[config.mk]
export PLATFORM = asap7
export DESIGN_NAME = alu_control
export DESIGN_NICKNAME = d
export VERILOG_FILES = /design/src/rtl/alu_control.sv
export SDC_FILE = /design/constraint.sdc
export NUM_CORES = 1
export LEC_CHECK = 0
export BUFFER_PORTS_ARGS = -buffer_cell BUFx3_ASAP7_75t_R
export CAP_MARGIN = 0
export CORE_AREA = 1 1 5.1 5.3
export CORNER = WC
export CTS_BUF_LIST = BUFx16f_ASAP7_75t_R
export CTS_CLUSTER_SIZE = 12
export DETAILED_ROUTE_END_ITERATION = 16
export DIE_AREA = 0 0 6.1 6.3
export GPL_ROUTABILITY_DRIVEN = 1
export SETUP_SLACK_MARGIN = 10.0
export SYNTH_ARGS = -nofsm -noshare
export SYNTH_HDL_FRONTEND = slang
export SYNTH_SLANG_ARGS = --single-unit
[constraint.sdc]
# times in ps, capacitances in fF
create_clock -name clk -period 244 [get_ports clk]
set_input_delay 48.8 -clock clk [delete_from_list [all_inputs] [get_ports clk]]
set_output_delay 48.8 -clock clk [all_outputs]
set_load 1 [all_outputs]
[src/rtl/alu_control.sv]
// alu_control: registered ALU operation select decoded from ALUop and the R-type funct field
//   clk           rising-edge clock
//   rst           asynchronous active-high reset, clears alu_ctr to 000
//   ALUop         operation class from main control
//   function_code instruction funct field, only used when ALUop is 111
//   alu_ctr       ALU operation select, valid one cycle after its inputs are sampled
module alu_control (
    input  logic       clk,
    input  logic       rst,
    input  logic [2:0] ALUop,
    input  logic [5:0] function_code,
    output logic [2:0] alu_ctr
);
    logic [2:0] w_rtype;
    logic [2:0] w_dec;
    logic [2:0] r_alu_ctr;
    // Funct codes in the low octet pass their low bits straight through; everything else adds
    always_comb begin
        w_rtype = (function_code[5:3] == 3'b000) ? function_code[2:0] : 3'b010;
        w_dec   = (ALUop == 3'b111) ? w_rtype :
                  (ALUop == 3'b000) ? 3'b000  :
                  (ALUop == 3'b001) ? 3'b001  :
                  (ALUop == 3'b100) ? 3'b111  :
                  (ALUop == 3'b110) ? 3'b110  : 3'b010;
    end
    always_ff @(posedge clk or posedge rst) begin
        if (rst) r_alu_ctr <= 3'b000;
        else     r_alu_ctr <= w_dec;
    end
    assign alu_ctr = r_alu_ctr;
endmodule

==> results.py, run 1 <==
metrics = {
    "setup_path": {
        "critPathMaxStageDelay_ps": 81,
        "worst-path-max-fanout": 1,
        "startpoint_type": "flop",
        "path_delay_family": "flip-flops",
        "critPathSlowestCell": "DFFASRHQNx1",
        "path_cells": "INVx1 > BUFx3",
        "crit_required_ps": 195,
        "path_class": "flop to output pin",
        "endpoint_kind": "output pin",
        "critical_path_buf_inv_count": 2,
        "cp.arrival_ps": 171,
    },
    "floorplan": {
        "die_x_um": 6.10,
        "top_level_ports": 14,
        "core_area_sq_um": 16.4,
        "die-area_sq_um": 38.4,
        "die_h_um": 6.30,
        "rows": 15,
        "start_util_pct": 15.8,
    },
    "worst_hold_path": {
        "hold_path.class": "input port to asynchronous set/reset pin",
    },
    "final_layout": {
        "largest_reg_flops": 3,
        "multi_input_area_sq_um": 0.831,
        "nets": 51,
        "fillerInstances": 91,
        "stdcell_count": 69,
        "final_layout_size_suffix_gt1_share_pct": 48.7,
        "regArea_sq_um": 1.14,
        "syn_to_final_growth_pct": 113,
        "diodes": 0,
        "final_core_util_pct": 33.7,
    },
    "sta": {
        "setup-tns-final_ps": 0,
        "final-hold-violation-count": 0,
        "fmax_mhz": 4550,
        "setup_viol": 0,
        "fin_crit_ps": 220,
        "slew_headroom_pct": 88.6,
        "timing.final.ws_setup_ps": 24.2,
        "fin_crit_sh_pct": 90.1,
        "tightest_slew_ps": 36.4,
        "rsz0062_at_grt": "false",
        "drv_slew": 0,
    },
    "place": {
        "dp_hpwl_um": 45.4,
        "dpl.cell_count": 65,
        "post-place-ws_ps": 33.6,
        "port_buffers": 13,
        "place_congestion": 0.467,
    },
    "global_route": {
        "grt_use_total_pct": 2.17,
        "overflow": 0,
        "grt_pass1_wl_um": 88,
        "grt_pass1_vias": 246,
        "grt_max_degree": 5,
    },
    "clocking": {
        "cts_post_setup_buffers_inserted": 0,
        "numCtsBuffers": 3,
        "cts_tree": "built",
        "clockBufferDepth": 2,
        "cts_root_buf": "BUFx16f",
        "hold_buffers": 0,
        "cts.sinks": 3,
        "h-tree-depth": 1,
        "ctsResizeCount": 0,
        "clk_pin_slew_ps": 9,
    },
    "logic_synthesis": {
        "synth_area_sq_um": 2.60,
        "async_flop_share_pct": 100,
        "synth_flop_cell": "DFFASRHQNx1",
        "synth_top_area_share_pct": 43.8,
        "synth-seq-area-share_pct": 43.8,
        "netlist_top_cells_count": "INVx1, DFFASRHQNx1, AO32x1, BUFx3",
        "synth_most_common_cell": "INVx1",
        "synth_area_leaders": "DFFASRHQNx1, INVx1, AO32x1",
        "synthesis.instances": 22,
        "synth.largest_area_cell": "DFFASRHQNx1",
        "ys_warn_count": 1,
        "synth.distinct_cells": 11,
        "synth-seq-cells": 3,
        "syn_avg_cell_area_sq_um": 0.118,
    },
    "detailed_routing": {
        "drt_iter0_drc": 0,
        "first_pass_iters": 1,
        "drc": 0,
        "wire_per_inst_um": 0.739,
        "routed_via_density": 3.17,
        "ant_nets": 0,
        "vias": 219,
        "drt-total-wl_um": 51,
    },
    "job": {
        "maxCapViolCount": 0,
    },
    "power": {
        "power.total_uw": 95.5,
        "leakage_uw": 0.0606,
        "p_per_area_nw_per_um2": 17300,
        "max-vdd-ir-drop_mv": 4.13,
    },
    "status": {
        "status": "finished, final reports clean",
    },
}
## layer usage
| metal | vias to the layer above | routed length [um] | track usage [%] |
|---|---|---|---|
| M1 | 95 | - | - |
| M2 | 96 | 12 | 2.16 |
| M3 | 19 | 18 | 2.85 |
| M4 | 9 | 13 | 3.67 |
| M5 | 0 | 7 | 2.72 |
| M6 | 0 | 0 | 0 |
| M7 | - | 0 | 0 |
## power breakdown
| part | internal, uW | switching [uW] | total, uW |
|---|---|---|---|
| Sequential | 9.58 | 0.184 | 9.77 |
| Clock | 66.6 | 11.4 | 78.0 |
| Combinational | 4.71 | 2.91 | 7.65 |
| Total | 80.9 | 14.5 | 95.5 |
## worst paths after layout
path	startpoint	end	slack (ps)	depth (start not counted)
worst max-delay path	alu_ctr[0]	alu_ctr[0]	24	2
worst min-delay path	rst	alu_ctr[0]	8	2
max in group asynchronous	rst	alu_ctr[1]	224	2
min in group clk	ALUop[1]	alu_ctr[1]	35	3
## cell families (layout without fill, tap and decap cells)
| family | count (synthesis) | count (layout) | synth area share [%] |
|---|---|---|---|
| buf+inv | 11 | 26 | 22.5 |
| compound gates | 3 | 3 | 14.6 |
| flops | 3 | 3 | 43.8 |
| simple gates | 3 | 3 | 11.2 |
| other cells | 1 | 3 | 1.69 |
| xor+xnor | 1 | 1 | 6.18 |
## stage by stage
stage	hold slack, ps	area (sq um)
finish	7.84	5.53
global route	10.4	5.53
CTS	8.31	5.53
detailed placement	56.4	4.52
global placement	56.6	4.52
floorplan	31.5	2.68
## placed cells by master (no fill, tap or decap), drive strengths merged
cell type,n
BUF,16
INV,10
DFFASRHQN,3
TIEHI,3
AO32,2
AND4,1
OR3,1
AOI22,1
NOR2,1
XOR2,1
## layout make-up
cell class | count | area share, %
Inverter | 9 | 7.39
Timing Repair Buffer | 13 | 20.6
Clock inverter | 1 | 0.792
Tie cell | 3 | 2.37
Multi-Input combinational cell | 7 | 15.0
Clock buffer | 3 | 17.4
Sequential cell | 3 | 20.6
Tap cell | 30 | 15.8
Note: power is estimated with default switching activity, not from simulation.
==> run 2, diff against run 1 <==
==> constraint.sdc (replaced) <==
# times in ps, capacitances in fF
create_clock -name clk -period 230 [get_ports clk]
set_input_delay 46 -clock clk [delete_from_list [all_inputs] [get_ports clk]]
set_output_delay 46 -clock clk [all_outputs]
set_load 1 [all_outputs]
==> results.py, run 2 (synthesis gave the netlist of run 1 again) <==
metrics = {
    "setup_path": {
        "cp.arrival_ps": 172,
        "crit_start": "alu_ctr[1]",
        "path_cells": "INVx1 > BUFx3",
        "startpoint_type": "flop",
        "endpoint_kind": "output pin",
        "endpoint": "alu_ctr[1]",
        "critPathMaxStageDelay_ps": 82,
        "worst-path-max-fanout": 1,
        "critPathSlowestCell": "DFFASRHQNx1",
        "crit_required_ps": 184,
        "path_class": "flop to output pin",
    },
    "clocking": {
        "cts_tree": "built",
        "cts.sinks": 3,
        "h-tree-depth": 1,
        "clk_pin_slew_ps": 9,
        "hold_buffers": 0,
        "numCtsBuffers": 3,
        "clockBufferDepth": 2,
        "cts_root_buf": "BUFx16f",
    },
    "global_route": {
        "overflow": 0,
        "grt_max_degree": 5,
        "grt_pass1_vias": 265,
        "grt_use_total_pct": 2.14,
        "grt_pass1_wl_um": 91,
    },
    "detailed_routing": {
        "drt-total-wl_um": 51,
        "wire_per_inst_um": 0.739,
        "vias": 222,
        "drt_iter0_drc": 1,
        "m4_length_um": 14,
        "first_pass_iters": 2,
        "drc": 0,
        "ant_nets": 0,
        "route.m3.wl_um": 19,
        "drt-m2-wl_um": 10,
        "routed_via_density": 3.22,
    },
    "sta": {
        "tightest_slew_ps": 36.8,
        "fin_crit_ps": 218,
        "setup-tns-final_ps": 0,
        "holdWs_ps": 5.71,
        "fin_crit_sh_pct": 94.8,
        "final-hold-violation-count": 0,
        "setup_viol": 0,
        "slew_headroom_pct": 88.5,
        "drv_slew": 0,
        "rsz0062_at_grt": "true",
        "fmax_mhz": 4590,
    },
    "final_layout": {
        "nets": 51,
        "fillerInstances": 87,
        "diodes": 0,
        "regArea_sq_um": 1.14,
        "syn_to_final_growth_pct": 113,
        "final_layout_size_suffix_gt1_share_pct": 48.7,
        "layout_commonest_cell": "BUFx3",
        "largest_reg_flops": 3,
        "multi_input_area_sq_um": 0.831,
        "layout_common_cells": "BUFx3, INVx1, DFFASRHQNx1, TIEHIx1, BUFx16f",
    },
    "floorplan": {
        "die_x_um": 6.10,
        "start_util_pct": 15.8,
        "top_level_ports": 14,
        "die_h_um": 6.30,
        "die-area_sq_um": 38.4,
        "rows": 15,
        "core_area_sq_um": 16.4,
    },
    "place": {
        "dp_hpwl_um": 47,
        "port_buffers": 13,
        "place_congestion": 0.472,
    },
    "power": {
        "p_per_area_nw_per_um2": 18300,
        "leakage_uw": 0.0606,
        "max-vdd-ir-drop_mv": 7.23,
    },
    "job": {
        "maxCapViolCount": 0,
    },
    "status": {
        "status": "finished, final reports clean",
    },
    "worst_hold_path": {
        "hold_path.class": "input port to asynchronous set/reset pin",
    },
}
[run 2: layout make-up]
cell class                      count  share of cell area [%]
Clock buffer                        3                    17.4
Clock inverter                      1                   0.792
Inverter                            9                    7.39
Multi-Input combinational cell      7                    15.0
Sequential cell                     3                    20.6
Tap cell                           30                    15.8
Tie cell                            3                    2.37
Timing Repair Buffer               13                    20.6
[run 2: layer usage]
layer | vias up | global-route usage [%] | share of wire [%]
M1 | 95 | - | -
M2 | 100 | 2.26 | 20
M3 | 18 | 3.01 | 37
M4 | 7 | 3.33 | 27
M5 | 2 | 2.50 | 12
M6 | 0 | 0 | 0
M7 | - | 0 | 0
[run 2: through the flow]
stage | setup slack, ps | utilization (%) | cells | area (sq um) | power, uW
after floorplan | 31.6 | - | 24 | 2.68 | 14.4
after global placement | 23.1 | 27.6 | 65 | 4.52 | 18.6
after detailed placement | 23.6 | 27.6 | 65 | 4.52 | 18.7
after CTS | 9.53 | 33.7 | 69 | 5.53 | 102
after global routing | 4.89 | 33.7 | 69 | 5.53 | 104
final | 12.0 | 33.7 | 69 | 5.53 | 101
[run 2: worst min path at each step]
stage | startpoint | slack [ps] | endpoint
2_1_floorplan | rst | 29 | alu_ctr[0]
3_3_place_gp | rst | 54 | alu_ctr[1]
3_5_place_dp | rst | 54 | alu_ctr[0]
4_1_cts | rst | 6 | alu_ctr[2]
5_1_grt | rst | 7 | alu_ctr[2]
6_report | rst | 6 | alu_ctr[2]
[run 2: what timing repair did]
item	4_1_cts	5_1_grt
hold endpoints to repair	0	0
resized for setup	0	0
endpoints found under the setup margin	1	3
setup buffers	0	0
[run 2: critical path: cells and delay by family, from the launching register on]
kind | cells | cell delay (ps)
DFF | 1 | 82
buffers and inverters | 2 | 44
[run 2: report_power, final]
| part | total, uW | internal, uW | switching, uW |
|---|---|---|---|
| clock | 82.5 | 70.7 | 11.8 |
| sequential | 10.4 | 10.2 | 0.204 |
| combinational | 8.14 | 5.00 | 3.11 |
| total | 101 | 85.8 | 15.2 |
==> run 3, diff against run 2 <==
--- a/config.mk
+++ b/config.mk
@@ -14,6 +14,7 @@
 export DETAILED_ROUTE_END_ITERATION = 16
 export DIE_AREA = 0 0 6.1 6.3
 export GPL_ROUTABILITY_DRIVEN = 1
+export RECOVER_POWER = 25
 export SETUP_SLACK_MARGIN = 10.0
 export SYNTH_ARGS = -nofsm -noshare
 export SYNTH_HDL_FRONTEND = slang
==> results.py, run 3 (synthesis gave the netlist of run 1 again) <==
metrics = {
    "setup_path": {
        "path_cells": "INVx1 > BUFx3",
        "critPathSlowestCell": "DFFASRHQNx1",
        "path_class": "flop to output pin",
        "worst-path-max-fanout": 1,
        "cp.arrival_ps": 172,
        "crit_required_ps": 184,
        "critPathMaxStageDelay_ps": 82,
        "endpoint_kind": "output pin",
        "startpoint_type": "flop",
    },
    "floorplan": {
        "die-area_sq_um": 38.4,
        "top_level_ports": 14,
        "die_x_um": 6.10,
        "rows": 15,
        "die_h_um": 6.30,
        "core_area_sq_um": 16.4,
        "start_util_pct": 15.8,
    },
    "detailed_routing": {
        "drt-total-wl_um": 51,
        "ant_nets": 0,
        "first_pass_iters": 2,
        "vias": 220,
        "drt_iter0_drc": 1,
        "routed_via_density": 3.19,
        "wire_per_inst_um": 0.739,
        "drc": 0,
    },
    "clocking": {
        "numCtsBuffers": 3,
        "h-tree-depth": 1,
        "ctsResizeCount": 0,
        "cts.sinks": 3,
        "cts_tree": "built",
        "cts_root_buf": "BUFx16f",
        "cts_post_setup_buffers_inserted": 0,
        "clockBufferDepth": 2,
        "hold_buffers": 0,
        "clk_pin_slew_ps": 9,
    },
    "power": {
        "max-vdd-ir-drop_mv": 7.23,
        "leakage_uw": 0.0602,
        "p_per_area_nw_per_um2": 18300,
    },
    "final_layout": {
        "multi_input_area_sq_um": 0.831,
        "final_layout_size_suffix_gt1_share_pct": 48.7,
        "largest_reg_flops": 3,
        "final_core_util_pct": 33.6,
        "regArea_sq_um": 1.14,
        "syn_to_final_growth_pct": 112,
        "diodes": 0,
        "fillerInstances": 87,
        "layout_common_cells": "BUFx3, INVx1, DFFASRHQNx1, TIEHIx1, BUFx16f",
        "layout_commonest_cell": "BUFx3",
        "nets": 51,
    },
    "place": {
        "place_congestion": 0.472,
        "dp_hpwl_um": 47,
        "port_buffers": 13,
        "post-place-ws_ps": 23.6,
    },
    "sta": {
        "setup_viol": 0,
        "fmax_mhz": 4590,
        "slew_headroom_pct": 88.5,
        "rsz0062_at_grt": "true",
        "fin_crit_sh_pct": 94.8,
        "fin_crit_ps": 218,
        "tightest_slew_ps": 36.9,
        "setup-tns-final_ps": 0,
        "final-hold-violation-count": 0,
        "timing.final.ws_setup_ps": 12.0,
        "holdWs_ps": 7.86,
        "drv_slew": 0,
    },
    "global_route": {
        "grt_pass1_vias": 265,
        "grt_use_total_pct": 2.14,
        "grt_pass1_wl_um": 91,
        "use_m4_pct": 3.33,
        "overflow": 0,
        "busiest_layer": "M4",
        "m2_usage_pct": 2.26,
        "grtUsagem3_pct": 3.01,
        "grt_max_degree": 5,
    },
    "worst_hold_path": {
        "hold_path.class": "input port to asynchronous set/reset pin",
    },
    "status": {
        "status": "finished, final reports clean",
    },
    "job": {
        "maxCapViolCount": 0,
    },
}
run 3: worst max-delay path: cells and delay by family (launching register included):
kind / cells / cell delay, ps
buf+inv: 2 / 44
flops: 1 / 82
run 3: report_power, final:
group | total [uW] | leakage (uW) | switching, uW | internal [uW]
clock | 82.5 | 0.0216 | 11.8 | 70.7
combinational | 8.06 | 0.0314 | 3.10 | 4.92
sequential | 10.4 | 0.00715 | 0.204 | 10.2
run 3: metrics by stage:
stage,cell area [sq um],instances,power (uW)
after detailed placement,4.52,65,18.7
after global placement,4.52,65,18.6
after CTS,5.53,69,102
final,5.51,69,101
after floorplan,2.68,24,14.4
after global routing,5.51,69,104
run 3: how the worst max path moves through the flow:
stage | from | endpoint | slack, ps | cells after the start
floorplan | function_code[5] | alu_ctr[0] | 32 | 4
global placement | function_code[5] | alu_ctr[0] | 23 | 4
detailed placement | function_code[5] | alu_ctr[0] | 24 | 4
CTS | alu_ctr[1] | alu_ctr[1] | 10 | 2
global route | alu_ctr[1] | alu_ctr[1] | 5 | 2
finish | alu_ctr[1] | alu_ctr[1] | 12 | 2
run 3: cell type report:
type	instances	area share, %
sequential	3	20.6
timing repair buffer	13	20.4
clock buffer	3	17.5
tap	30	15.9
multi-input combinational	7	15.1
inverter	9	7.41
tie	3	2.38
clock inverter	1	0.794
run 3: metal layers:
metal | vias up | wire (um)
M1 | 95 | -
M2 | 98 | 10
M3 | 18 | 18
M4 | 7 | 14
M5 | 2 | 6
M6 | 0 | 0
M7 | - | 0
